Note: the PDK is modified. The flow below ran on ASAP7 with modified .lib files, in which the cells' delays, pin capacitances and power were randomly rescaled. The results are therefore not those of the original ASAP7. The other PDK files (.lef, .gds, wire RC) are unchanged.

`config.mk`:
```
export PLATFORM = asap7
export DESIGN_NAME = seg_scan_driver
export DESIGN_NICKNAME = d
export VERILOG_FILES = /design/src/rtl/seg_scan_driver.sv
export SDC_FILE = /design/constraint.sdc
export NUM_CORES = 1
export LEC_CHECK = 0
export BUFFER_PORTS_ARGS = -buffer_cell BUFx4_ASAP7_75t_R
export CAP_MARGIN = 20
export CORE_ASPECT_RATIO = 1.1
export CORE_MARGIN = 2.5
export CORE_UTILIZATION = 30
export CORNER = WC
export CTS_CLUSTER_DIAMETER = 20
export DETAILED_ROUTE_END_ITERATION = 6
export GPL_ROUTABILITY_DRIVEN = 0
export GPL_TIMING_DRIVEN = 0
export RECOVER_POWER = 100
export SYNTH_ARGS = -nofsm -noshare
export SYNTH_HDL_FRONTEND = slang
export SYNTH_SLANG_ARGS = --single-unit
export WC_NLDM_LIB_FILES = /design/modified/asap7sc7p5t_AO_RVT_SS_nldm_211120.lib /design/modified/asap7sc7p5t_INVBUF_RVT_SS_nldm_220122.lib /design/modified/asap7sc7p5t_OA_RVT_SS_nldm_211120.lib /design/modified/asap7sc7p5t_SIMPLE_RVT_SS_nldm_211120.lib /design/modified/asap7sc7p5t_SEQ_RVT_SS_nldm_220123.lib
```
`constraint.sdc`:
```
# times in ps, capacitances in fF
create_clock -name clk -period 2610 [get_ports clk]
set_input_delay 522 -clock clk [delete_from_list [all_inputs] [get_ports clk]]
set_output_delay 522 -clock clk [all_outputs]
set_load 5 [all_outputs]
```
`src/rtl/seg_scan_driver.sv`:
```
// Two-digit seven-segment scan driver.
// Time-multiplexes a {tens, ones} active-low segment pair onto one shared
// segment bus with per-digit anode enables. Each digit slot opens with a
// ghost-blanking window; whole slots can be blanked by blink or by
// tens-zero suppression. The displayed pattern is latched only at the end
// of each frame so that an update never tears across the two digits.
module seg_scan_driver #(
  parameter int unsigned REFRESH_DIV = 50000,
  parameter int unsigned BLANK_CYC   = 500,
  parameter int unsigned BLINK_DIV   = 25000000
) (
  input  logic        clk,
  input  logic        rst,
  input  logic [13:0] seg_in,
  input  logic        blink_en,
  input  logic        lz_blank,
  output logic [6:0]  seg_out,
  output logic [1:0]  an_out,
  output logic        frame_done
);

  localparam int unsigned CNT_W = (REFRESH_DIV > 1) ? $clog2(REFRESH_DIV) : 1;
  localparam int unsigned BLK_W = (BLINK_DIV > 1) ? $clog2(BLINK_DIV) : 1;

  localparam logic [CNT_W-1:0] SLOT_LAST  = CNT_W'(REFRESH_DIV - 1);
  localparam logic [CNT_W-1:0] BLANK_END  = CNT_W'(BLANK_CYC);
  localparam logic [BLK_W-1:0] BLINK_LAST = BLK_W'(BLINK_DIV - 1);

  localparam logic [6:0] SEG_DARK = 7'h7F;
  localparam logic [6:0] ZERO_PAT = 7'b0000001;

  typedef enum logic {DIG_TENS, DIG_ONES} digit_e;
  typedef enum logic {PH_ON, PH_OFF} phase_e;

  logic [CNT_W-1:0] cnt_q, cnt_d;
  digit_e           digit_q, digit_d;
  logic [BLK_W-1:0] blk_cnt_q, blk_cnt_d;
  phase_e           phase_q, phase_d;
  logic [13:0]      shadow_q, shadow_d;
  logic             slot_off_q, slot_off_d;
  logic [6:0]       seg_q, seg_d;
  logic [1:0]       an_q, an_d;
  logic             fd_q, fd_d;

  logic slot_start;
  logic slot_last;
  logic capture;

  // Next-state: slot timing, blink timing, frame capture and output decode.
  always_comb begin
    slot_start = (cnt_q == '0);
    slot_last  = (cnt_q == SLOT_LAST);

    cnt_d   = slot_last ? '0 : cnt_q + 1'b1;
    digit_d = digit_q;
    if (slot_last) begin
      digit_d = (digit_q == DIG_TENS) ? DIG_ONES : DIG_TENS;
    end

    blk_cnt_d = blk_cnt_q + 1'b1;
    phase_d   = phase_q;
    if (blk_cnt_q == BLINK_LAST) begin
      blk_cnt_d = '0;
      phase_d   = (phase_q == PH_ON) ? PH_OFF : PH_ON;
    end

    capture  = slot_last && (digit_q == DIG_ONES);
    shadow_d = capture ? seg_in : shadow_q;
    fd_d     = capture;

    // Whole-slot blanking decision is taken at slot start and held for the
    // slot; at count 0 the fresh decision is used directly so BLANK_CYC=0
    // still honours it on the first cycle of the slot.
    slot_off_d = slot_off_q;
    if (slot_start) begin
      slot_off_d = ((digit_q == DIG_TENS) && lz_blank && (shadow_q[13:7] == ZERO_PAT))
                || (blink_en && (phase_q == PH_OFF));
    end

    seg_d = SEG_DARK;
    an_d  = 2'b11;
    if (!(cnt_q < BLANK_END) && !slot_off_d) begin
      if (digit_q == DIG_TENS) begin
        an_d  = 2'b10;
        seg_d = shadow_q[13:7];
      end else begin
        an_d  = 2'b01;
        seg_d = shadow_q[6:0];
      end
    end
  end

  // State and registered outputs.
  always_ff @(posedge clk or posedge rst) begin
    if (rst) begin
      cnt_q      <= '0;
      digit_q    <= DIG_TENS;
      blk_cnt_q  <= '0;
      phase_q    <= PH_ON;
      shadow_q   <= '1;
      slot_off_q <= 1'b0;
      seg_q      <= SEG_DARK;
      an_q       <= 2'b11;
      fd_q       <= 1'b0;
    end else begin
      cnt_q      <= cnt_d;
      digit_q    <= digit_d;
      blk_cnt_q  <= blk_cnt_d;
      phase_q    <= phase_d;
      shadow_q   <= shadow_d;
      slot_off_q <= slot_off_d;
      seg_q      <= seg_d;
      an_q       <= an_d;
      fd_q       <= fd_d;
    end
  end

  assign seg_out    = seg_q;
  assign an_out     = an_q;
  assign frame_done = fd_q;

endmodule

```
`asap7_excerpts/config.mk`:
```
# From asap7/config.mk (excerpt)
# The design's config.mk overrides what is set with ?=.
export DONT_USE_CELLS          = *x1p*_ASAP7* *xp*_ASAP7*
export DONT_USE_CELLS          += SDF* ICG*
export MIN_ROUTING_LAYER       ?= M2
export MIN_CLK_ROUTING_LAYER   ?= M4
export MAX_ROUTING_LAYER       ?= M7
```
`asap7_excerpts/tech.lef`:
```
# From asap7/lef/asap7_tech_1x_201209.lef (excerpt)
LAYER M2
  TYPE ROUTING ;
  DIRECTION HORIZONTAL ;
  WIDTH 0.018 ;
  PITCH 0.045 0.036 ;
END M2
LAYER M3
  TYPE ROUTING ;
  DIRECTION VERTICAL ;
  PITCH 0.036 ;
  WIDTH 0.018 ;
END M3
LAYER M4
  TYPE ROUTING ;
  DIRECTION HORIZONTAL ;
  PITCH 0.048 ;
  WIDTH 0.024 ;
END M4
LAYER M5
  TYPE ROUTING ;
  DIRECTION VERTICAL ;
  PITCH 0.048 ;
  WIDTH 0.024 ;
END M5
LAYER M6
  TYPE ROUTING ;
  DIRECTION HORIZONTAL ;
  PITCH 0.064 ;
  WIDTH 0.032 ;
END M6
LAYER M7
  TYPE ROUTING ;
  DIRECTION VERTICAL ;
  PITCH 0.064 ;
  WIDTH 0.032 ;
  TYPE ROUTING ;
  DIRECTION VERTICAL ;
END M7
# From asap7/lef/asap7sc7p5t_28_R_1x_220121a.lef (excerpt)
SITE asap7sc7p5t
  CLASS CORE ;
  SIZE 0.054 BY 0.270 ;
END asap7sc7p5t
```
`asap7_excerpts/setRC.tcl`:
```
# From asap7/setRC.tcl (excerpt)
# Resistance in kohm and capacitance in fF, per um of wire. Final timing uses extracted values instead.
set_layer_rc -layer M2 -resistance 4.62311E-02 -capacitance 1.84542E-01
set_layer_rc -layer M3 -resistance 3.63251E-02 -capacitance 1.53955E-01
set_layer_rc -layer M4 -resistance 2.03083E-02 -capacitance 1.89434E-01
set_layer_rc -layer M5 -resistance 1.93005E-02 -capacitance 1.71593E-01
set_layer_rc -layer M6 -resistance 1.18619E-02 -capacitance 1.76146E-01
set_layer_rc -layer M7 -resistance 1.25311E-02 -capacitance 1.47030E-01
set_wire_rc -signal -resistance 3.23151E-02 -capacitance 1.73323E-01
set_wire_rc -clock -resistance 5.13971E-02 -capacitance 1.44549E-01
```
`asap7_excerpts/modified/cells.lib`:
```
/* modified .lib (not the original values) */
/* An excerpt, not the whole library; the values are the modified ones that the flow read. It holds,
   for a selection of cell families, the type with the most instances after synthesis of run 1. It
   also covers part of the worst setup path after synthesis of run 1. Some of that path's arcs have
   their delay table, with only the index points near the path's slews and loads. Further tables are
   examples, with their first few index points only. All files have the units and conditions of the
   first. Everything else is left out. */
/* /design/modified/asap7sc7p5t_AO_RVT_SS_nldm_211120.lib (modified) */
library (asap7sc7p5t_AO_RVT_SS_nldm_211120) {
  delay_model : table_lookup;
  capacitive_load_unit (1,ff);
  leakage_power_unit : "1pW";
  time_unit : "1ps";
  voltage_unit : "1V";
  nom_voltage : 0.63;
  lu_table_template (delay_template_7x7_x1) {
    variable_1 : input_net_transition;
    variable_2 : total_output_net_capacitance;
  }
  cell (AO21x1_ASAP7_75t_R) {
    area : 0.08748;
    leakage_power () {
      value : 957.342;
    }
    pin (Y) {
      direction : output;
      function : "(A1 * A2) + (B)";
      max_capacitance : 46.08;
      timing () {
        related_pin : "A1";
        timing_sense : positive_unate;
        timing_type : combinational;
        cell_rise (delay_template_7x7_x1) {
          index_1 ("5, 10, 20");
          index_2 ("0.72, 1.44");
          values ( \
            "27.474, 33.3203", \
            "28.88, 34.7297", \
            "31.5992, 37.4108" \
          );
        }
      }
    }
    pin (A1) {
      direction : input;
      capacitance : 0.617407;
    }
    pin (A2) {
      direction : input;
      capacitance : 0.633902;
    }
    pin (B) {
      direction : input;
      capacitance : 0.634969;
    }
  }
}
/* /design/modified/asap7sc7p5t_INVBUF_RVT_SS_nldm_220122.lib (modified) */
library (asap7sc7p5t_INVBUF_RVT_SS_nldm_211120) {
  lu_table_template (delay_template_7x7_x1) {
    variable_1 : input_net_transition;
    variable_2 : total_output_net_capacitance;
  }
  cell (BUFx2_ASAP7_75t_R) {
    area : 0.0729;
    leakage_power () {
      value : 1546.44;
    }
    pin (Y) {
      direction : output;
      function : "A";
      max_capacitance : 92.16;
    }
    pin (A) {
      direction : input;
      capacitance : 0.673645;
    }
  }
  cell (BUFx6f_ASAP7_75t_R) {
    area : 0.1458;
    pin (Y) {
      direction : output;
      function : "A";
      max_capacitance : 184.32;
      timing () {
        related_pin : "A";
        timing_sense : positive_unate;
        timing_type : combinational;
        cell_fall (delay_template_7x7_x1) {
          index_1 ("40, 80");
          index_2 ("5.76, 11.52");
          values ( \
            "55.5166, 63.4913", \
            "70.2677, 78.7183" \
          );
        }
      }
    }
    pin (A) {
      direction : input;
      capacitance : 1.48859;
    }
  }
  cell (INVx1_ASAP7_75t_R) {
    area : 0.04374;
    leakage_power () {
      value : 466.724;
    }
    pin (Y) {
      direction : output;
      function : "!A";
      max_capacitance : 46.08;
      timing () {
        related_pin : "A";
        timing_sense : negative_unate;
        timing_type : combinational;
        cell_rise (delay_template_7x7_x1) {
          index_1 ("5, 10");
          index_2 ("0.72, 1.44");
          values ( \
            "16.5932, 24.4209", \
            "19.5482, 27.4299" \
          );
        }
      }
    }
    pin (A) {
      direction : input;
      capacitance : 0.659793;
    }
  }
}
/* /design/modified/asap7sc7p5t_OA_RVT_SS_nldm_211120.lib (modified) */
library (asap7sc7p5t_OA_RVT_SS_nldm_211120) {
  lu_table_template (delay_template_7x7_x1) {
    variable_1 : input_net_transition;
    variable_2 : total_output_net_capacitance;
  }
  cell (OA21x2_ASAP7_75t_R) {
    area : 0.10206;
    leakage_power () {
      value : 973.315;
    }
    pin (Y) {
      direction : output;
      function : "(A1 * B) + (A2 * B)";
      max_capacitance : 92.16;
    }
    pin (A1) {
      direction : input;
      capacitance : 0.543785;
    }
    pin (A2) {
      direction : input;
      capacitance : 0.575499;
    }
    pin (B) {
      direction : input;
      capacitance : 0.563504;
    }
  }
  cell (OAI21x1_ASAP7_75t_R) {
    area : 0.11664;
    pin (Y) {
      direction : output;
      function : "(!A1 * !A2) + (!B)";
      max_capacitance : 46.08;
      timing () {
        related_pin : "A2";
        timing_sense : negative_unate;
        timing_type : combinational;
        cell_rise (delay_template_7x7_x1) {
          index_1 ("40, 80");
          index_2 ("0.72, 1.44");
          values ( \
            "34.2938, 42.121", \
            "42.5005, 52.3726" \
          );
        }
      }
    }
    pin (A1) {
      direction : input;
      capacitance : 1.08993;
    }
    pin (A2) {
      direction : input;
      capacitance : 0.926829;
    }
    pin (B) {
      direction : input;
      capacitance : 1.23761;
    }
  }
}
/* /design/modified/asap7sc7p5t_SIMPLE_RVT_SS_nldm_211120.lib (modified) */
library (asap7sc7p5t_SIMPLE_RVT_SS_nldm_211120) {
  lu_table_template (delay_template_7x7_x1) {
    variable_1 : input_net_transition;
    variable_2 : total_output_net_capacitance;
  }
  power_lut_template (power_template_7x7_x1) {
    variable_1 : input_transition_time;
    variable_2 : total_output_net_capacitance;
  }
  cell (AND2x2_ASAP7_75t_R) {
    area : 0.08748;
    leakage_power () {
      value : 880.799;
    }
    pin (Y) {
      direction : output;
      function : "(A * B)";
      max_capacitance : 92.16;
    }
    pin (A) {
      direction : input;
      capacitance : 0.53252;
    }
    pin (B) {
      direction : input;
      capacitance : 0.583562;
    }
  }
  cell (AND3x2_ASAP7_75t_R) {
    area : 0.10206;
    pin (Y) {
      direction : output;
      function : "(A * B * C)";
      max_capacitance : 92.16;
      timing () {
        related_pin : "B";
        timing_sense : positive_unate;
        timing_type : combinational;
        cell_rise (delay_template_7x7_x1) {
          index_1 ("20, 40, 80, 160");
          index_2 ("1.44, 2.88");
          values ( \
            "58.0437, 66.741", \
            "64.5427, 73.035", \
            "76.1343, 84.9815", \
            "94.0015, 103.137" \
          );
        }
      }
    }
    pin (A) {
      direction : input;
      capacitance : 0.652201;
    }
    pin (B) {
      direction : input;
      capacitance : 0.606284;
    }
    pin (C) {
      direction : input;
      capacitance : 0.645244;
    }
  }
  cell (NAND2x1_ASAP7_75t_R) {
    area : 0.08748;
    leakage_power () {
      value : 581.343;
    }
    pin (Y) {
      direction : output;
      function : "(!A) + (!B)";
      max_capacitance : 46.08;
      timing () {
        related_pin : "A";
        timing_sense : negative_unate;
        timing_type : combinational;
        cell_rise (delay_template_7x7_x1) {
          index_1 ("5, 10");
          index_2 ("0.72, 1.44, 2.88");
          values ( \
            "20.8328, 27.4385, 40.3718", \
            "23.1211, 29.7836, 42.7705" \
          );
        }
      }
      internal_power () {
        related_pin : "B";
        rise_power (power_template_7x7_x1) {
          index_1 ("5, 10");
          index_2 ("0.72, 1.44, 2.88");
          values ( \
            "0.207478, 0.213967, 0.218688", \
            "0.198957, 0.207082, 0.21271" \
          );
        }
      }
    }
    pin (A) {
      direction : input;
      capacitance : 1.29486;
    }
    pin (B) {
      direction : input;
      capacitance : 1.29422;
    }
  }
  cell (NOR2x1_ASAP7_75t_R) {
    area : 0.08748;
    leakage_power () {
      value : 730.366;
    }
    pin (Y) {
      direction : output;
      function : "(!A * !B)";
      max_capacitance : 46.08;
      timing () {
        related_pin : "A";
        timing_sense : negative_unate;
        timing_type : combinational;
        cell_rise (delay_template_7x7_x1) {
          index_1 ("5, 10, 20");
          index_2 ("0.72, 1.44");
          values ( \
            "21.7537, 29.0079", \
            "24.2998, 31.6078", \
            "28.7074, 36.07" \
          );
        }
      }
    }
    pin (A) {
      direction : input;
      capacitance : 0.893195;
    }
    pin (B) {
      direction : input;
      capacitance : 0.907871;
    }
  }
  cell (OR3x1_ASAP7_75t_R) {
    area : 0.08748;
    leakage_power () {
      value : 528.766;
    }
    pin (Y) {
      direction : output;
      function : "(A) + (B) + (C)";
      max_capacitance : 46.08;
    }
    pin (A) {
      direction : input;
      capacitance : 0.708441;
    }
    pin (B) {
      direction : input;
      capacitance : 0.659065;
    }
    pin (C) {
      direction : input;
      capacitance : 0.659737;
    }
  }
  cell (OR4x1_ASAP7_75t_R) {
    area : 0.10206;
    pin (Y) {
      direction : output;
      function : "(A) + (B) + (C) + (D)";
      max_capacitance : 46.08;
      timing () {
        related_pin : "B";
        timing_sense : positive_unate;
        timing_type : combinational;
        cell_fall (delay_template_7x7_x1) {
          index_1 ("20, 40, 80, 160");
          index_2 ("1.44, 2.88, 5.76");
          values ( \
            "98.2354, 114.074, 140.32", \
            "104.497, 120.374, 146.655", \
            "116.991, 133.035, 159.35", \
            "135.252, 151.978, 179.285" \
          );
        }
      }
      timing () {
        related_pin : "D";
        timing_sense : positive_unate;
        timing_type : combinational;
        cell_fall (delay_template_7x7_x1) {
          index_1 ("20, 40, 80");
          index_2 ("2.88, 5.76, 11.52");
          values ( \
            "119.505, 145.756, 192.173", \
            "124.508, 150.757, 197.241", \
            "133.299, 159.7, 206.224" \
          );
        }
      }
    }
    pin (A) {
      direction : input;
      capacitance : 0.714645;
    }
    pin (B) {
      direction : input;
      capacitance : 0.657745;
    }
    pin (C) {
      direction : input;
      capacitance : 0.65255;
    }
    pin (D) {
      direction : input;
      capacitance : 0.67718;
    }
  }
  cell (OR5x2_ASAP7_75t_R) {
    area : 0.13122;
    pin (Y) {
      direction : output;
      function : "(A) + (B) + (C) + (D) + (E)";
      max_capacitance : 92.16;
      timing () {
        related_pin : "A";
        timing_sense : positive_unate;
        timing_type : combinational;
        cell_fall (delay_template_7x7_x1) {
          index_1 ("40, 80, 160");
          index_2 ("2.88, 5.76, 11.52");
          values ( \
            "139.972, 159.791, 190.824", \
            "155.057, 174.733, 205.808", \
            "183.232, 203.313, 234.792" \
          );
        }
      }
    }
    pin (A) {
      direction : input;
      capacitance : 0.622268;
    }
    pin (B) {
      direction : input;
      capacitance : 0.557374;
    }
    pin (C) {
      direction : input;
      capacitance : 0.555243;
    }
    pin (D) {
      direction : input;
      capacitance : 0.558267;
    }
    pin (E) {
      direction : input;
      capacitance : 0.606972;
    }
  }
  cell (TIEHIx1_ASAP7_75t_R) {
    area : 0.04374;
    leakage_power () {
      value : 0.835105;
    }
    pin (H) {
      direction : output;
      function : "1";
    }
  }
  cell (XOR2x2_ASAP7_75t_R) {
    area : 0.16038;
    leakage_power () {
      value : 1612.85;
    }
    pin (Y) {
      direction : output;
      function : "(A * !B) + (!A * B)";
      max_capacitance : 92.16;
      timing () {
        related_pin : "A";
        timing_sense : positive_unate;
        timing_type : combinational;
        when : "!B";
        cell_rise (delay_template_7x7_x1) {
          index_1 ("5, 10");
          index_2 ("1.44, 2.88, 5.76");
          values ( \
            "28.833, 34.1623, 43.3447", \
            "30.1043, 35.4223, 44.5982" \
          );
        }
      }
      internal_power () {
        related_pin : "B";
        when : "!A";
        rise_power (power_template_7x7_x1) {
          index_1 ("5, 10, 20");
          index_2 ("1.44, 2.88, 5.76");
          values ( \
            "0.175321, 0.180684, 0.186711", \
            "0.174245, 0.179392, 0.185468", \
            "0.17279, 0.177732, 0.183692" \
          );
        }
      }
    }
    pin (A) {
      direction : input;
      capacitance : 1.05907;
    }
    pin (B) {
      direction : input;
      capacitance : 1.12644;
    }
  }
}
/* /design/modified/asap7sc7p5t_SEQ_RVT_SS_nldm_220123.lib (modified) */
library (asap7sc7p5t_SEQ_RVT_SS_nldm_220123) {
  lu_table_template (delay_template_7x7) {
    variable_1 : input_net_transition;
    variable_2 : total_output_net_capacitance;
  }
  power_lut_template (passive_power_template_7x1) {
    variable_1 : input_transition_time;
  }
  cell (DFFASRHQNx1_ASAP7_75t_R) {
    area : 0.37908;
    leakage_power () {
      value : 2482.72;
    }
    pin (QN) {
      direction : output;
      function : "IQN";
      max_capacitance : 46.08;
      timing () {
        related_pin : "CLK";
        timing_sense : non_unate;
        timing_type : rising_edge;
        cell_fall (delay_template_7x7) {
          index_1 ("5, 10");
          index_2 ("2.88, 5.76, 11.52");
          values ( \
            "119.478, 143.111, 180.677", \
            "121.612, 145.229, 182.836" \
          );
        }
      }
    }
    pin (CLK) {
      direction : input;
      capacitance : 0.447001;
      internal_power () {
        when : "(!D * !RESETN * !SETN * !QN)";
        rise_power (passive_power_template_7x1) {
          index_1 ("5, 10, 20");
          values ( \
            "0.2059, 0.204375, 0.20196" \
          );
        }
      }
    }
    pin (D) {
      direction : input;
      capacitance : 0.543645;
    }
    pin (RESETN) {
      direction : input;
      capacitance : 0.725146;
    }
    pin (SETN) {
      direction : input;
      capacitance : 1.0572;
    }
    ff (IQN,IQNN) {
      clear : "!SETN";
      clocked_on : "CLK";
      next_state : "!D";
      preset : "!RESETN";
    }
  }
}
```
Results with the modified .lib:
* Word level (Yosys, flattened, before mapping)
Index checks and enable logic that the tools add are counted. Widths: inputs -> output; s select.
Storage, ports and cells: flip-flop bits (word level) 68, latch bits 0, RAM bits 0, ROM bits 0, bits of input ports 18, output and inout port bits 10, memories 0
Operators by class: add/sub/neg operators 2, multipliers 0, divide/modulo/power cells 0, magnitude comparators 1, eq/ne operators 3, shifts and indexed selects 0, mux-type cells 9, bitwise gates (word level) 1, reductions and logical operators 9
Operators with widths (number):
- $add 25x1->25 const B | 1
- $eq 25x25->1 const B | 1
- $mux 25 | 1
- $add 16x1->16 const B | 1
- $eq 16x16->1 const B | 1
- $logic_not 16->1 | 1
- $lt 16x9->1 const B | 1
- $mux 16 | 1
- $mux 7 | 2
- $eq 7x1->1 const B | 1
- $logic_and 1x1->1 | 5
- $mux 2 | 2
- $mux 1 | 3
- $logic_not 1->1 | 2
- $logic_or 1x1->1 | 1
- $not 1->1 | 1

* Logic depth before layout (Yosys ltp)
Gate-level depths: netlist of run 1.
word-level depth 8, mapped depth 6

* Worst setup path after synthesis of run 1
Ideal clock, no wire load.
path kind flip-flop to flip-flop, start register blk_cnt_q[0], end register blk_cnt_q[24], library setup time 42.2 ps, data arrival time 684.2 ps, data required time 2567.8 ps, slack 1883.6 ps, stages on the path, launching flop included 7, path buffers 1, period minus slack after synthesis 726.4 ps, path through DFFASRHQNx1 OR5x2 OR4x1 BUFx6f OR4x1 OAI21x1 AND3x2
On the way: word-level cells in the longest chain between the ends 2, elaborated cells on any way between the ends 3
RTL lines:
- start: declaration | RTL line 37 | logic [BLK_W-1:0] blk_cnt_q, blk_cnt_d;
- start signal: assignment | RTL line 108 | blk_cnt_q <= blk_cnt_d;
- $add 25x1->25 / $eq 25x25->1 (equally long branches) | RTL line 60, 62
- $mux 25 * | RTL line 62 | if (blk_cnt_q == BLINK_LAST) begin
- named net blk_cnt_d[24] | RTL line 37
Mark *: on every way through the listed nets, which the timed path passes. The rest lies on a longest branch. A chain may end at the register's enable or synchronous reset.

* The excerpt's cells in the synthesized netlist of run 1
Cells by type:
- DFFASRHQNx1 | number 68, area 25.777 µm²
- NAND2x1 | number 31, area 2.712 µm²
- INVx1 | number 21, area 0.919 µm²
- AND2x2 | number 19, area 1.662 µm²
- XOR2x2 | number 16, area 2.566 µm²
- OA21x2 | number 16, area 1.633 µm²
- OR3x1 | number 15, area 1.312 µm²
- OAI21x1 | number 14, area 1.633 µm²
- OR4x1 | number 9, area 0.919 µm²
- AO21x1 | number 9, area 0.787 µm²
- BUFx2 | number 5, area 0.364 µm²
- NOR2x1 | number 2, area 0.175 µm²
- BUFx6f | number 1, area 0.146 µm²
- OR5x2 | number 1, area 0.131 µm²
- AND3x2 | number 1, area 0.102 µm²
- TIEHIx1 | number 1, area 0.044 µm²
- other types (12) | number 43, area 4.564 µm²
- total | number 272, area 45.446 µm²

* Worst setup path after synthesis of run 1, arc by arc
Ideal clock, no wire load.
Launch: path kind flip-flop to flip-flop, clock arrival at the launching flip-flop 0.0 ps
Arcs:
- DFFASRHQNx1 | arc CLK->QN, edges rise->fall, slew at the input 0.0 ps, output load 4.00 fF, arc delay 126.5 ps, arrival at the output 126.5 ps
- OR5x2 | arc A->Y, edges fall->fall, slew at the input 81.1 ps, output load 3.06 fF, arc delay 156.7 ps, arrival at the output 283.2 ps
- OR4x1 | arc B->Y, edges fall->fall, slew at the input 66.7 ps, output load 1.49 fF, arc delay 113.4 ps, arrival at the output 396.6 ps
- BUFx6f | arc A->Y, edges fall->fall, slew at the input 49.5 ps, output load 7.42 fF, arc delay 61.3 ps, arrival at the output 457.9 ps
- OR4x1 | arc D->Y, edges fall->fall, slew at the input 29.5 ps, output load 3.15 fF, arc delay 124.3 ps, arrival at the output 582.2 ps
- OAI21x1 | arc A2->Y, edges fall->rise, slew at the input 74.4 ps, output load 0.61 fF, arc delay 39.8 ps, arrival at the output 622.1 ps
- AND3x2 | arc B->Y, edges rise->rise, slew at the input 50.1 ps, output load 0.54 fF, arc delay 62.1 ps, arrival at the output 684.2 ps
End of the path: data arrival time 684.2 ps, data required time 2567.8 ps, slack 1883.6 ps

Results with the modified .lib:
==> results.md, run 1 <==
Routing:
- The number of DRC violations after detailed routing is 0.
- The total wire length after detailed routing is 774 microns.
- After detailed routing, the average wire length per cell comes to 1.616 microns.
- The length of the first detailed-routing pass in iterations is 3.
- In the routed layout, each cell is associated on average with a via count of 5.762.
- Detailed routing inserted a total of 2760 vias.
- After the first detailed-routing iteration, the DRC count stood at 111.
- The remaining antenna violation count is 0.

Timing:
- Setup slack closes at 1692 ps.
- Setup repair after global routing left no endpoint under its margin.
- Hold timing on the final database bottoms out at a slack of 108.4 ps.
- Headroom to the max-slew limit came out at 8.325%.
- The number of endpoints with negative hold slack in the final report is 0.
- Timing would allow up to 1089 MHz.
- The clock skew is 10.30 ps.
- The max-slew violation count is 0.
- After layout, the minimum clock period comes to 918.4 ps.
- The final number of setup-violating endpoints is 0.
- The part of the cycle the worst path needs is 35.19%.
- The total negative setup slack is 0 ps.
- The actual transition at the worst max-transition pin is 293.4 ps.

Floorplan:
- 28 I/O pins were placed.
- The initial utilization of the core area, before any placement, comes to 30.70%.
- The die covers 299.7 sq um.
- The width of the die is 16.74 microns.
- In this run the vertical extent of the chip is 17.91 microns.
- The floorplan has 47 rows.
- The core region is 148.0 sq um.

Status:
- The run finished with clean final reports.

Clock tree:
- The number of levels the H-tree was split into is 3.
- The CTS root buffer is BUFx4_ASAP7_75t_R.
- After clock tree synthesis, the repair step resized 0 gates.
- After clock tree synthesis, the clock-pin slew on the worst setup and hold paths is 49 ps.
- At the later pin of the worst-skew pair, clock insertion delay measures 142 ps.
- The longest clock path from root to sink contains 2 buffers.
- The clock sink count is 68.
- In this run the post-CTS setup repair buffer count came out at 0.
- The number of hold buffers added after CTS was 0.
- The CTS tree is done.
- The number of buffers inserted during clock tree synthesis is 9.

Worst setup path:
- The critical path's top delay family is buffers and inverters.
- The signal on the critical path passes through BUFx4 > INVx1 > BUFx2 > BUFx2.
- The slowest stage of the critical path is the BUFx2_ASAP7_75t_R cell.
- The data arrival time of the critical path is 1039 ps.
- The worst stage delay on the critical path is 172 ps.
- The maximum fanout count along the critical path is 17.
- The worst setup path is captured at an async pin.
- The worst setup path is of the input port to async pin kind.
- For the worst setup path, the data required time is 2731 ps.
- In this design, the critical path's most frequently occurring cell is BUFx2_ASAP7_75t_R.
- The critical path launch point type is an input port.
- Together, buffers and inverters on the worst path number 4.

Place:
- The count of buffers inserted at the top-level ports is 27.
- The half-perimeter wire length of the detailed placement result is 592.8 microns.
- The placed instances occupy a cell area of 54.49 sq um.
- The worst-case setup slack after placement is 1789 ps.
- After detailed placement, the design holds a cell count of 464.

Cells and area:
- Compared with the post-synthesis result, the final layout area differs by 21.98%.
- The top cell types in the final layout, fill and taps aside, are 68 x DFFASRHQNx1_ASAP7_75t_R, 68 x TIEHIx1_ASAP7_75t_R, 36 x BUFx4_ASAP7_75t_R.
- The total inserted antenna cells is 0.
- The final standard cell utilization of the core is 37.45%.
- The final layout contains 399 nets.
- Once layout is complete, the cells apart from fillers number 479.
- After routing the design area is 55.43 sq um.
- The ratio of cells with drive above 1 in the final layout is 31.17%.

Global routing:
- The number of global-route vias before repair came to 2662.
- Summed over all layers, the global routing overflow is 0.
- The global-route wire length before repair is 1279 microns.
- The pin count of the biggest net entering global routing is 18.
- The total global-route track usage is 3.300%.

Yosys:
- The register area share after synthesis is 56.72%.
- Among all flip-flop cells after synthesis, the most frequent one is DFFASRHQNx1_ASAP7_75t_R.
- The count of synthesis-stage warnings from yosys is 1.
- The post-synthesis sequential element count is 68.
- The per-instance average area after synthesis is 0.1671 sq um.
- After synthesis, the share of flip-flops with an asynchronous set or reset is 100.0%.
- The cell count after synthesis came out at 272.
- The number of distinct standard cells referenced by the synthesized netlist is 28.
- The area of the mapped netlist is 45.45 sq um.

Power:
- The design draws 0.03110 mW.
- The power density normalized to cell area is 561.0 nW/um^2.
- The cell leakage power is 324.6 nW.
- The worst voltage drop across the vdd grid is 182.4 uV.

Min path:
- The worst hold path belongs to the class register to register.

Flow run:
- The number of violations of the max-capacitance limit is 0.
==> worst paths after layout <==
| kind | cells after the start | startpoint | slack (ps) | end |
|---|---|---|---|---|
| worst min register to register | 1 | blk_cnt_q[17] | 108 | blk_cnt_q[17] |
| max in group clk | 2 | seg_out[5] | 1704 | seg_out[5] |
| worst max-delay path | 4 | rst | 1692 | shadow_q[4] |
| worst max register to register | 6 | cnt_q[0] | 1828 | shadow_q[2] |
| min in group asynchronous | 2 | rst | 468 | cnt_q[2] |
| worst min-delay path | 1 | blk_cnt_q[17] | 108 | blk_cnt_q[17] |
==> cell usage after synthesis (2+ instances only) <==
cell	number	share of area, %
XNOR2x2_ASAP7_75t_R	3	1.1
NOR2x1_ASAP7_75t_R	2	0.38
AND2x2_ASAP7_75t_R	19	3.7
OR2x4_ASAP7_75t_R	3	0.77
XOR2x2_ASAP7_75t_R	16	5.6
OA21x2_ASAP7_75t_R	16	3.6
INVx1_ASAP7_75t_R	21	2.0
NAND2x1_ASAP7_75t_R	31	6.0
DFFASRHQNx1_ASAP7_75t_R	68	57
OR4x2_ASAP7_75t_R	3	0.77
AND3x1_ASAP7_75t_R	14	2.7
OAI21x1_ASAP7_75t_R	14	3.6
OR3x1_ASAP7_75t_R	15	2.9
OR2x2_ASAP7_75t_R	5	0.96
BUFx2_ASAP7_75t_R	5	0.80
OR4x1_ASAP7_75t_R	9	2.0
AND4x1_ASAP7_75t_R	5	1.1
OR5x1_ASAP7_75t_R	5	1.3
AO21x1_ASAP7_75t_R	9	1.7
==> power breakdown <==
group / switching, mW / leakage, nW / internal, mW
Clock: 0.00877 / 16.4 / 0.00613
Sequential: 0 / 87.8 / 0.0142
Combinational: 0.00114 / 220 / 0.000529
==> cell type report <==
| cell class | count | area [sq um] |
|---|---|---|
| Tie cell | 68 | 2.974 |
| Tap cell | 94 | 2.741 |
| Clock inverter | 5 | 0.3353 |
| Inverter | 21 | 0.9185 |
| Multi-Input combinational cell | 176 | 18.20 |
| Sequential cell | 68 | 25.78 |
| Fill cell | 754 | 92.58 |
| Buffer | 6 | 0.4374 |
| Clock buffer | 10 | 1.006 |
| Timing Repair Buffer | 31 | 3.047 |
==> flip-flops by register name, indices dropped and copies added, names as in the netlist <==
register and count:
slot_off_q 1, an_out 2, cnt_q 16, phase_q 1, blk_cnt_q 25, digit_q 1, shadow_q 14, seg_out 7
frame_done 1
==> cell families after synthesis <==
logic type                Yosys count  share of synthesized area, %
other                               1                       0.09625
DFF                                68                         56.72
xor gates and xnor gates           19                         6.705
and+or+nand+nor                   115                         23.64
AOI/OAI and AO/OA                  42                         9.689
buffers and inverters              27                         3.144
==> routing by layer <==
layer  share of wire [%]  GRT usage, %  wire, microns  vias to the layer above
M1                     -             -              -                     1071
M2                    39         6.870            300                     1566
M3                    48         6.107            374                       95
M4                   9.0         1.905             70                       28
M5                   3.7         1.362             29                        0
M6                     0             0              0                        0
M7                     0             0              0                        -
Note: power is estimated with default switching activity, not from simulation.
==> run 2: changes to the inputs <==
==> constraint.sdc (replaced) <==
# times in ps, capacitances in fF
create_clock -name clk -period 775 [get_ports clk]
set_input_delay 155 -clock clk [delete_from_list [all_inputs] [get_ports clk]]
set_output_delay 155 -clock clk [all_outputs]
set_load 5 [all_outputs]
Results with the modified .lib:
==> run 2 against run 1 <==
Against the previous run:
- the run now ends with slew limit unresolved
- routed wire length is 0.39% lower
- sequential power grew to 3.3 times the previous value
- core utilization rose by 0.41 points
- sequential share of layout area shrank 0.51 points
- worst hold slack got worse by 25 ps
- design area rose by 1.1%
- first-iteration DRC count is 68% lower
- largest cell class unchanged
==> results.md, run 2 (synthesis gave the netlist of run 1 again) <==
Timing:
- The number of endpoints with negative hold slack in the final report came to 0.
- The shortest period the worst path allows is 757.1 ps.
- In this run the tightest slew margin relative to its limit is -49.22%.
- Setup repair after global routing left no endpoint under its margin.
- After routing, the total negative slack on setup checks comes to 0 ps.
- The final number of setup-violating endpoints is 0.
- In the finished design, the share of the clock period the worst path needs comes to 97.69%.
- The fmax is 1321 MHz.
- The clock skew is 9.287 ps.
- The max-slew violation count was 51.
- The actual transition at the worst max-transition pin is 477.5 ps.

Worst setup path:
- The required time at the worst-slack endpoint is 883 ps.
- The critical path goes through OR5x1 > BUFx2 > OR4x1 > OR4x1 > XOR2x2 > AND2x2.
- For this run, the slowest stage of the critical path takes 155 ps.
- The most critical setup path has its startpoint at cnt_q[1].
- The standard cell with the maximum stage delay on the critical path is DFFASRHQNx1_ASAP7_75t_R.
- In this run the worst path has a maximum fanout of 7.
- The critical path class is register to register.
- The worst setup path is captured at a register.
- The most used cell along the critical path is OR4x1_ASAP7_75t_R.
- The critical path launch point type is a register.
- In this run the critical register-to-register path is launched from cnt_q[1].
- Data on the critical path arrives at its endpoint at 865 ps.

Routing:
- The topmost layer with routed signal wires is M5.
- The remaining antenna violation count is 0.
- The average detailed-routed wire length per instance is 1.603 microns.
- The via count is 2757.
- Wires add up to 771 microns.
- Wire segments on M4 add up to 50 microns in the final route.
- The length of the first detailed-routing pass in iterations is 2.
- The via-per-instance ratio is 5.732.
- The routed length on M3 is 384 microns.
- After detailed routing, the number of remaining DRC violations is 0.
- In this run, the number of DRC markers left after iteration 0 of detailed routing was 36.
- The detailed router put a total of 294 microns of wire on M2.

Place:
- Detailed placement finished with a half-perimeter wire length of 585.7 microns.
- The count of buffers inserted at the top-level ports is 27.
- The number of placed instances, taps included is 462.

Clock tree:
- The CTS root buffer is BUFx4_ASAP7_75t_R.
- The hold buffer count at cts is 0.
- The clock sink count is 68.
- Clock-pin slew was measured on the worst setup and hold paths at 46 ps.
- CTS built an H-tree with a depth of 3.
- Clock latency on the worst-skew pair, taken at its later pin, is 140 ps.
- The CTS tree is done.
- The maximum clock insertion buffer count is 2.
- The number of buffers inserted during clock tree synthesis is 9.

Floorplan:
- The die covers 299.7 sq um.
- The floorplan step set the die width to 16.74 microns.
- The total number of placement rows is 47.
- The area of the placeable core is 148.0 sq um.
- For this design the top-level I/O count stands at 28.
- The die is 17.91 microns tall.
- Once the floorplan was initialized, standard cells occupied 30.70% of the core.

Cells and area:
- More flip-flops sit in one register than any other, and that register is blk_cnt_q.
- Leaving out fill and tap cells, the most frequent cells in the layout are 68 x DFFASRHQNx1_ASAP7_75t_R, 68 x TIEHIx1_ASAP7_75t_R, 36 x BUFx4_ASAP7_75t_R.
- The register with the most flip-flops in the layout has 25 of them.
- The largest registers in the layout are blk_cnt_q: 25 flops, cnt_q: 16 flops, shadow_q: 14 flops.
- From synthesis to final layout, the design area changed by 23.32%.
- The fill cell instance count of the final layout is 744.
- The final cell count without fillers is 481.
- The total inserted antenna cells is 0.
- At the end of the flow, the number of nets in the layout was 401.
- The ratio of cells with drive above 1 in the final layout is 31.78%.

Status:
- The final reports fail on slew limit.
- The run finished, with violations left.

Min path:
- The worst hold path begins at seg_in[0].
- In this run the worst hold path is classified as input port to register.

Power:
- The internal portion of the total power is 0.07473 mW.
- For this design the ratio of total power to cell area is 1897 nW/um^2.
- For this design the total switching power over the nets is 0.03125 mW.
- Across the VDD grid, the largest voltage drop is 489.5 uV.
- For this design the static power due to leakage is 338.6 nW.
- In this run, flip-flops and latches consume 45.1% of the power.
- Summing internal, switching and leakage power gives 0.1063 mW.
- The switching part of the total is 29.39%.
- Per report_power, the combinational group accounts for 5.6% of the total.
- The proportion of power drawn by the clock network is 49.3%.

Global routing:
- The global-route wire length before repair is 1264 microns.
- The total overflow left after global routing is 0.
- For this run, the total global-route usage over all layers was measured as 3.259%.
- Entering global routing, the biggest net connects 30 pins.
- The number of global-route vias before repair is 2584.

Flow run:
- The number of violations of the max-capacitance limit is 0.
[run 2: cell types whose count changed in the layout (fill, tap and decap cells not counted), sizes merged]
cell / previous run / this run
BUF: 47 / 54
INV: 26 / 21
[run 2: cell type report]
| type | instances | area [sq um] | share of cell area (%) |
|---|---|---|---|
| multi-input combinational | 176 | 18.33 | 32.70 |
| sequential | 68 | 25.78 | 45.99 |
| inverter | 21 | 0.9185 | 1.639 |
| tie | 68 | 2.974 | 5.307 |
| timing repair buffer | 34 | 3.426 | 6.113 |
| buffer | 5 | 0.4374 | 0.7804 |
| tap | 94 | 2.741 | 4.891 |
| clock buffer | 15 | 1.443 | 2.575 |
[run 2: what timing repair did]
item | 4_1_cts | 5_1_grt
endpoints found under the setup margin | 6 | 7
endpoints found under the hold margin | 0 | 0
setup buffers | 0 | 5
gates resized for setup | 1 | 0
pin swaps | 0 | 1
[run 2: per-stage QoR]
stage                     util, %  hold WS [ps]  setup slack (ps)  instance area (sq um)
after floorplan                 -         104.7             48.60                  48.39
after global placement      36.41         108.5             3.525                  53.89
after detailed placement    36.82         110.7             2.255                  54.50
after CTS                   37.88         56.91             11.95                  56.07
after global routing        37.86         73.45            0.6775                  56.05
final                       37.86         83.54             17.88                  56.05
[run 2: layer usage]
| layer | track usage, % | up-vias |
|---|---|---|
| M1 | - | 1074 |
| M2 | 6.812 | 1566 |
| M3 | 6.107 | 87 |
| M4 | 1.201 | 30 |
| M5 | 1.909 | 0 |
| M6 | 0 | 0 |
| M7 | 0 | - |
[run 2: power groups by stage]
stage / Sequential [mW] / Combinational [mW] / Clock, mW
6_report: 0.0479 / 0.00596 / 0.0524
5_1_grt: 0.0479 / 0.00646 / 0.0564
4_1_cts: 0.0479 / 0.00643 / 0.0535
3_5_place_dp: 0.0496 / 0.00644 / 0
3_3_place_gp: 0.0496 / 0.00556 / 0
2_1_floorplan: 0.0496 / 0.00331 / 0
[run 2: worst max-delay path: cells and delay by family, from the launching register on]
kind | cells | cell delay [ps]
xor+xnor | 1 | 54
buf+inv | 1 | 79
flops | 1 | 155
simple gates | 4 | 435
[run 2: worst paths after layout]
kind / end / slack, ps / cells past startpoint
setup / recovery: cnt_q[15] / 18 / 6
hold / removal: shadow_q[0] / 84 / 2
setup reg to reg: cnt_q[15] / 18 / 6
hold reg to reg: blk_cnt_q[17] / 110 / 1
max in group asynchronous: seg_out[3] / 55 / 4
min in group asynchronous: cnt_q[0] / 162 / 2
==> run 3: changes to the inputs <==
--- a/config.mk
+++ b/config.mk
@@ -5,6 +5,7 @@
 export SDC_FILE = /design/constraint.sdc
 export NUM_CORES = 1
 export LEC_CHECK = 0
+export ABC_AREA = 1
 export BUFFER_PORTS_ARGS = -buffer_cell BUFx4_ASAP7_75t_R
 export CAP_MARGIN = 20
 export CORE_ASPECT_RATIO = 1.1
Results with the modified .lib:
==> run 3 against run 2 <==
Against the previous run:
- the flow now finishes without violations
- synthesized cell count is 39% higher
- fmax is 14% higher
- clock power is 3.8% lower
- register-to-register slack better by 95 ps
- flip-flop and latch count stayed put
- highest routed layer unchanged
==> results.md, run 3 <==
Floorplan:
- The die covers 355.5 sq um.
- From left edge to right edge, the die measures 18.21 microns.
- The chip height is 19.53 microns.
- In this run the core area contains 53 standard-cell rows.
- The boundary pin count is 28.
- Once the floorplan was initialized, standard cells occupied 30.65% of the core.
- The area of the placeable core is 187.8 sq um.

Yosys:
- For this run, the number of Yosys warnings is 1.
- The most area-hungry cell type in the Yosys netlist is DFFASRHQNx1_ASAP7_75t_R.
- The area of the mapped netlist is 57.55 sq um.
- The simple-gate share of the synthesized area is 25.87%.
- Of the total synthesized cell area, the portion taken by XOR and XNOR cells is 7.803%.
- The post-synthesis sequential element count is 68.
- Synthesis handed over a netlist of 379 instances.
- Among all flip-flop cells after synthesis, the most frequent one is DFFASRHQNx1_ASAP7_75t_R.
- Yosys attributes the largest share of cell area to DFFASRHQNx1_ASAP7_75t_R 45%, XOR2x2_ASAP7_75t_R 7.2%, NOR2x1_ASAP7_75t_R 6.1%.
- Synthesis instantiated 29 different standard cells from the library.
- After synthesis, the largest family of logic cells by area is simple AND/OR/NAND/NOR gates.
- The per-instance average area after synthesis is 0.1518 sq um.
- Ranked by instance count, the synthesized netlist is headed by 68 x DFFASRHQNx1_ASAP7_75t_R, 59 x INVx1_ASAP7_75t_R, 40 x NOR2x1_ASAP7_75t_R.
- The top cell type by area accounts for 44.79% of the synthesized area.
- After synthesis, the share of flip-flops with an asynchronous set or reset is 100.0%.
- The most frequent cell after synthesis is DFFASRHQNx1_ASAP7_75t_R.
- After Yosys synthesis, full adders, half adders and majority gates account for 0% of the synthesized area.
- The register area share after synthesis is 44.79%.
- The complex-gate fraction of the synthesized area is 14.59%.

Clock tree:
- Buffers inserted to repair hold after CTS numbered 0.
- The maximum clock insertion buffer count is 2.
- For this design, the sink count on the clock tree is 68.
- The number of buffers inserted during clock tree synthesis is 9.
- The source-to-sink clock delay at the later pin of the worst-skew pair is 144 ps.
- The H-tree was split into 3 levels.
- The number of resized instances in the post-cts repair step is 0.
- TritonCTS built the clock tree.
- The setup fix buffers added after clock tree synthesis is 0.
- After clock tree synthesis, the clock-pin slew on the worst setup and hold paths is 50 ps.
- The CTS root buffer is BUFx4_ASAP7_75t_R.

Cells and area:
- The final cell count without fillers is 596.
- The register with the most flip-flops in the layout has 25 of them.
- The total inserted antenna cells is 0.
- Relative to the synthesized area, the layout overhead comes to 16.49%.
- blk_cnt_q holds more flip-flops than any other register.
- In the final layout, the registers with the most flip-flops are blk_cnt_q: 25 flops, cnt_q: 16 flops, shadow_q: 14 flops.
- The net count of the finished layout is 504.
- Of the cells placed in the final design, the portion with a size suffix greater than 1 is 26.94%.
- After filler insertion, the fill cell instance count of the layout stands at 916.
- The top cell types in the final layout, fill and taps aside, are 68 x DFFASRHQNx1_ASAP7_75t_R, 68 x TIEHIx1_ASAP7_75t_R, 61 x INVx1_ASAP7_75t_R.

Worst setup path:
- The worst setup path is captured at a register.
- The reg-to-reg critical path startpoint is cnt_q[12].
- In this run the worst setup path begins at cnt_q[12].
- At the worst endpoint, the required time is 882 ps.
- The data arrival time of the critical path is 769 ps.
- The worst setup path is launched from a register.
- In this run the worst path has a maximum fanout of 10.
- The critical path in this run is classified as register to register.

Timing:
- The shortest period the worst path allows is 662.5 ps.
- The actual transition at the worst max-transition pin is 271.3 ps.
- The number of endpoints with negative hold slack in the final report is 0.
- The max-slew violation count is 0.
- Setup violations remaining at the end of the flow were counted as 0.
- Setup repair after global routing left no endpoint under its margin.
- Of the available clock period, the critical path in the final layout requires 85.48%.
- The tightest slew margin relative to the limit is 15.21%.
- The final worst setup slack is 112.5 ps.
- In the final timing run, aggregate negative setup slack is 0 ps.
- The clock skew is 11.41 ps.
- The fmax is 1510 MHz.

Routing:
- Across all layers, the routed design uses 3349 vias.
- After the first detailed-routing iteration, the DRC count stood at 93.
- The number of DRC violations after detailed routing is 0.
- Dividing the detail-routed wire length by the instance count gives 1.654 microns.
- Summed over all layers, the routed wires come to 986 microns.
- The first detailed-routing pass took 4 iterations.
- The via-per-instance ratio is 5.619.
- The remaining antenna violation count is 0.

Power:
- The worst voltage drop across the vdd grid is 562.4 uV.
- The power density normalized to cell area is 1643 nW/um^2.
- The overall power after layout is 0.1102 mW.
- The cell leakage power is 417.7 nW.

Global routing:
- The total congestion overflow after global routing is 0.
- The number of global-route vias before repair is 3355.
- For this run, the total global-route usage over all layers was measured as 3.521%.
- The global-route wire length before repair is 1656 microns.
- Entering global routing, the biggest net connects 31 pins.

Flow run:
- The number of violations of the max-capacitance limit is 0.

Status:
- The run finished with clean final reports.

Place:
- Prior to clock tree synthesis, the placed netlist has a worst setup slack of 170.8 ps.
- The count of buffers inserted at the top-level ports is 27.
- Counting tap cells, the placed design contains a total of 581 instances.
- The half-perimeter wire length of the detailed placement result is 775.3 microns.

Min path:
- The path class of the lowest-slack min-delay path is input port to async pin.
-- run 3: cell families (layout without fill, tap and decap cells) --
family                 count (synthesis)  count (layout)
other                                  1              68
flip-flops                            68              68
AND/OR/NAND/NOR                      152             152
XOR/XNOR                              28              28
AO/OA/AOI/OAI                         58              58
buffers and inverters                 72             116
-- run 3: worst max-delay path: stages, from the launching register on --
cell and delay [ps]:
DFFASRHQNx1_ASAP7_75t_R 146, NAND2x2_ASAP7_75t_R 31, NOR2x1_ASAP7_75t_R 76, AND4x1_ASAP7_75t_R 89, BUFx2_ASAP7_75t_R 79, NAND3x1_ASAP7_75t_R 85, BUFx12f_ASAP7_75t_R 79, OAI21x1_ASAP7_75t_R 35
-- run 3: power by group --
part	internal, mW	total [mW]	switching, mW
combinational	0.00194	0.00666	0.00442
clock	0.0198	0.0504	0.0305
sequential	0.0530	0.0531	0
total	0.0748	0.110	0.0350
-- run 3: layout make-up --
| class | count | area [sq um] | share of cell area, % |
|---|---|---|---|
| Tie cell | 68 | 2.974 | 4.437 |
| Tap cell | 106 | 3.091 | 4.611 |
| Buffer | 10 | 1.064 | 1.588 |
| Sequential cell | 68 | 25.78 | 38.45 |
| Inverter | 62 | 2.814 | 4.197 |
| Timing Repair Buffer | 29 | 2.901 | 4.328 |
| Multi-Input combinational cell | 238 | 27.10 | 40.43 |
| Clock inverter | 6 | 0.3937 | 0.5872 |
| Clock buffer | 9 | 0.9185 | 1.370 |
-- run 3: routing by layer --
metal / global-route usage (%) / routed length, microns
M6: 0 / 0
M7: 0 / 0
M3: 7.015 / 494
M2: 7.794 / 415
M4: 0.7456 / 38
M5: 1.575 / 37
-- run 3: metrics by stage --
step,utilization (%),cell area [sq um],hold slack (ps)
after CTS,36.32,68.21,62.84
final,35.70,67.04,63.79
after floorplan,-,60.49,96.24
after global placement,35.33,66.34,99.65
after detailed placement,35.62,66.89,101.2
after global routing,35.70,67.04,56.22
-- run 3: worst paths after layout --
path / depth (start not counted) / slack (ps) / to
min: 2 / 64 / cnt_q[10]
max reg2reg: 7 / 113 / shadow_q[6]
min in group clk: 3 / 76 / shadow_q[4]
min reg2reg: 0 / 92 / cnt_q[0]
max in group asynchronous: 4 / 229 / seg_out[0]
max: 7 / 113 / shadow_q[6]
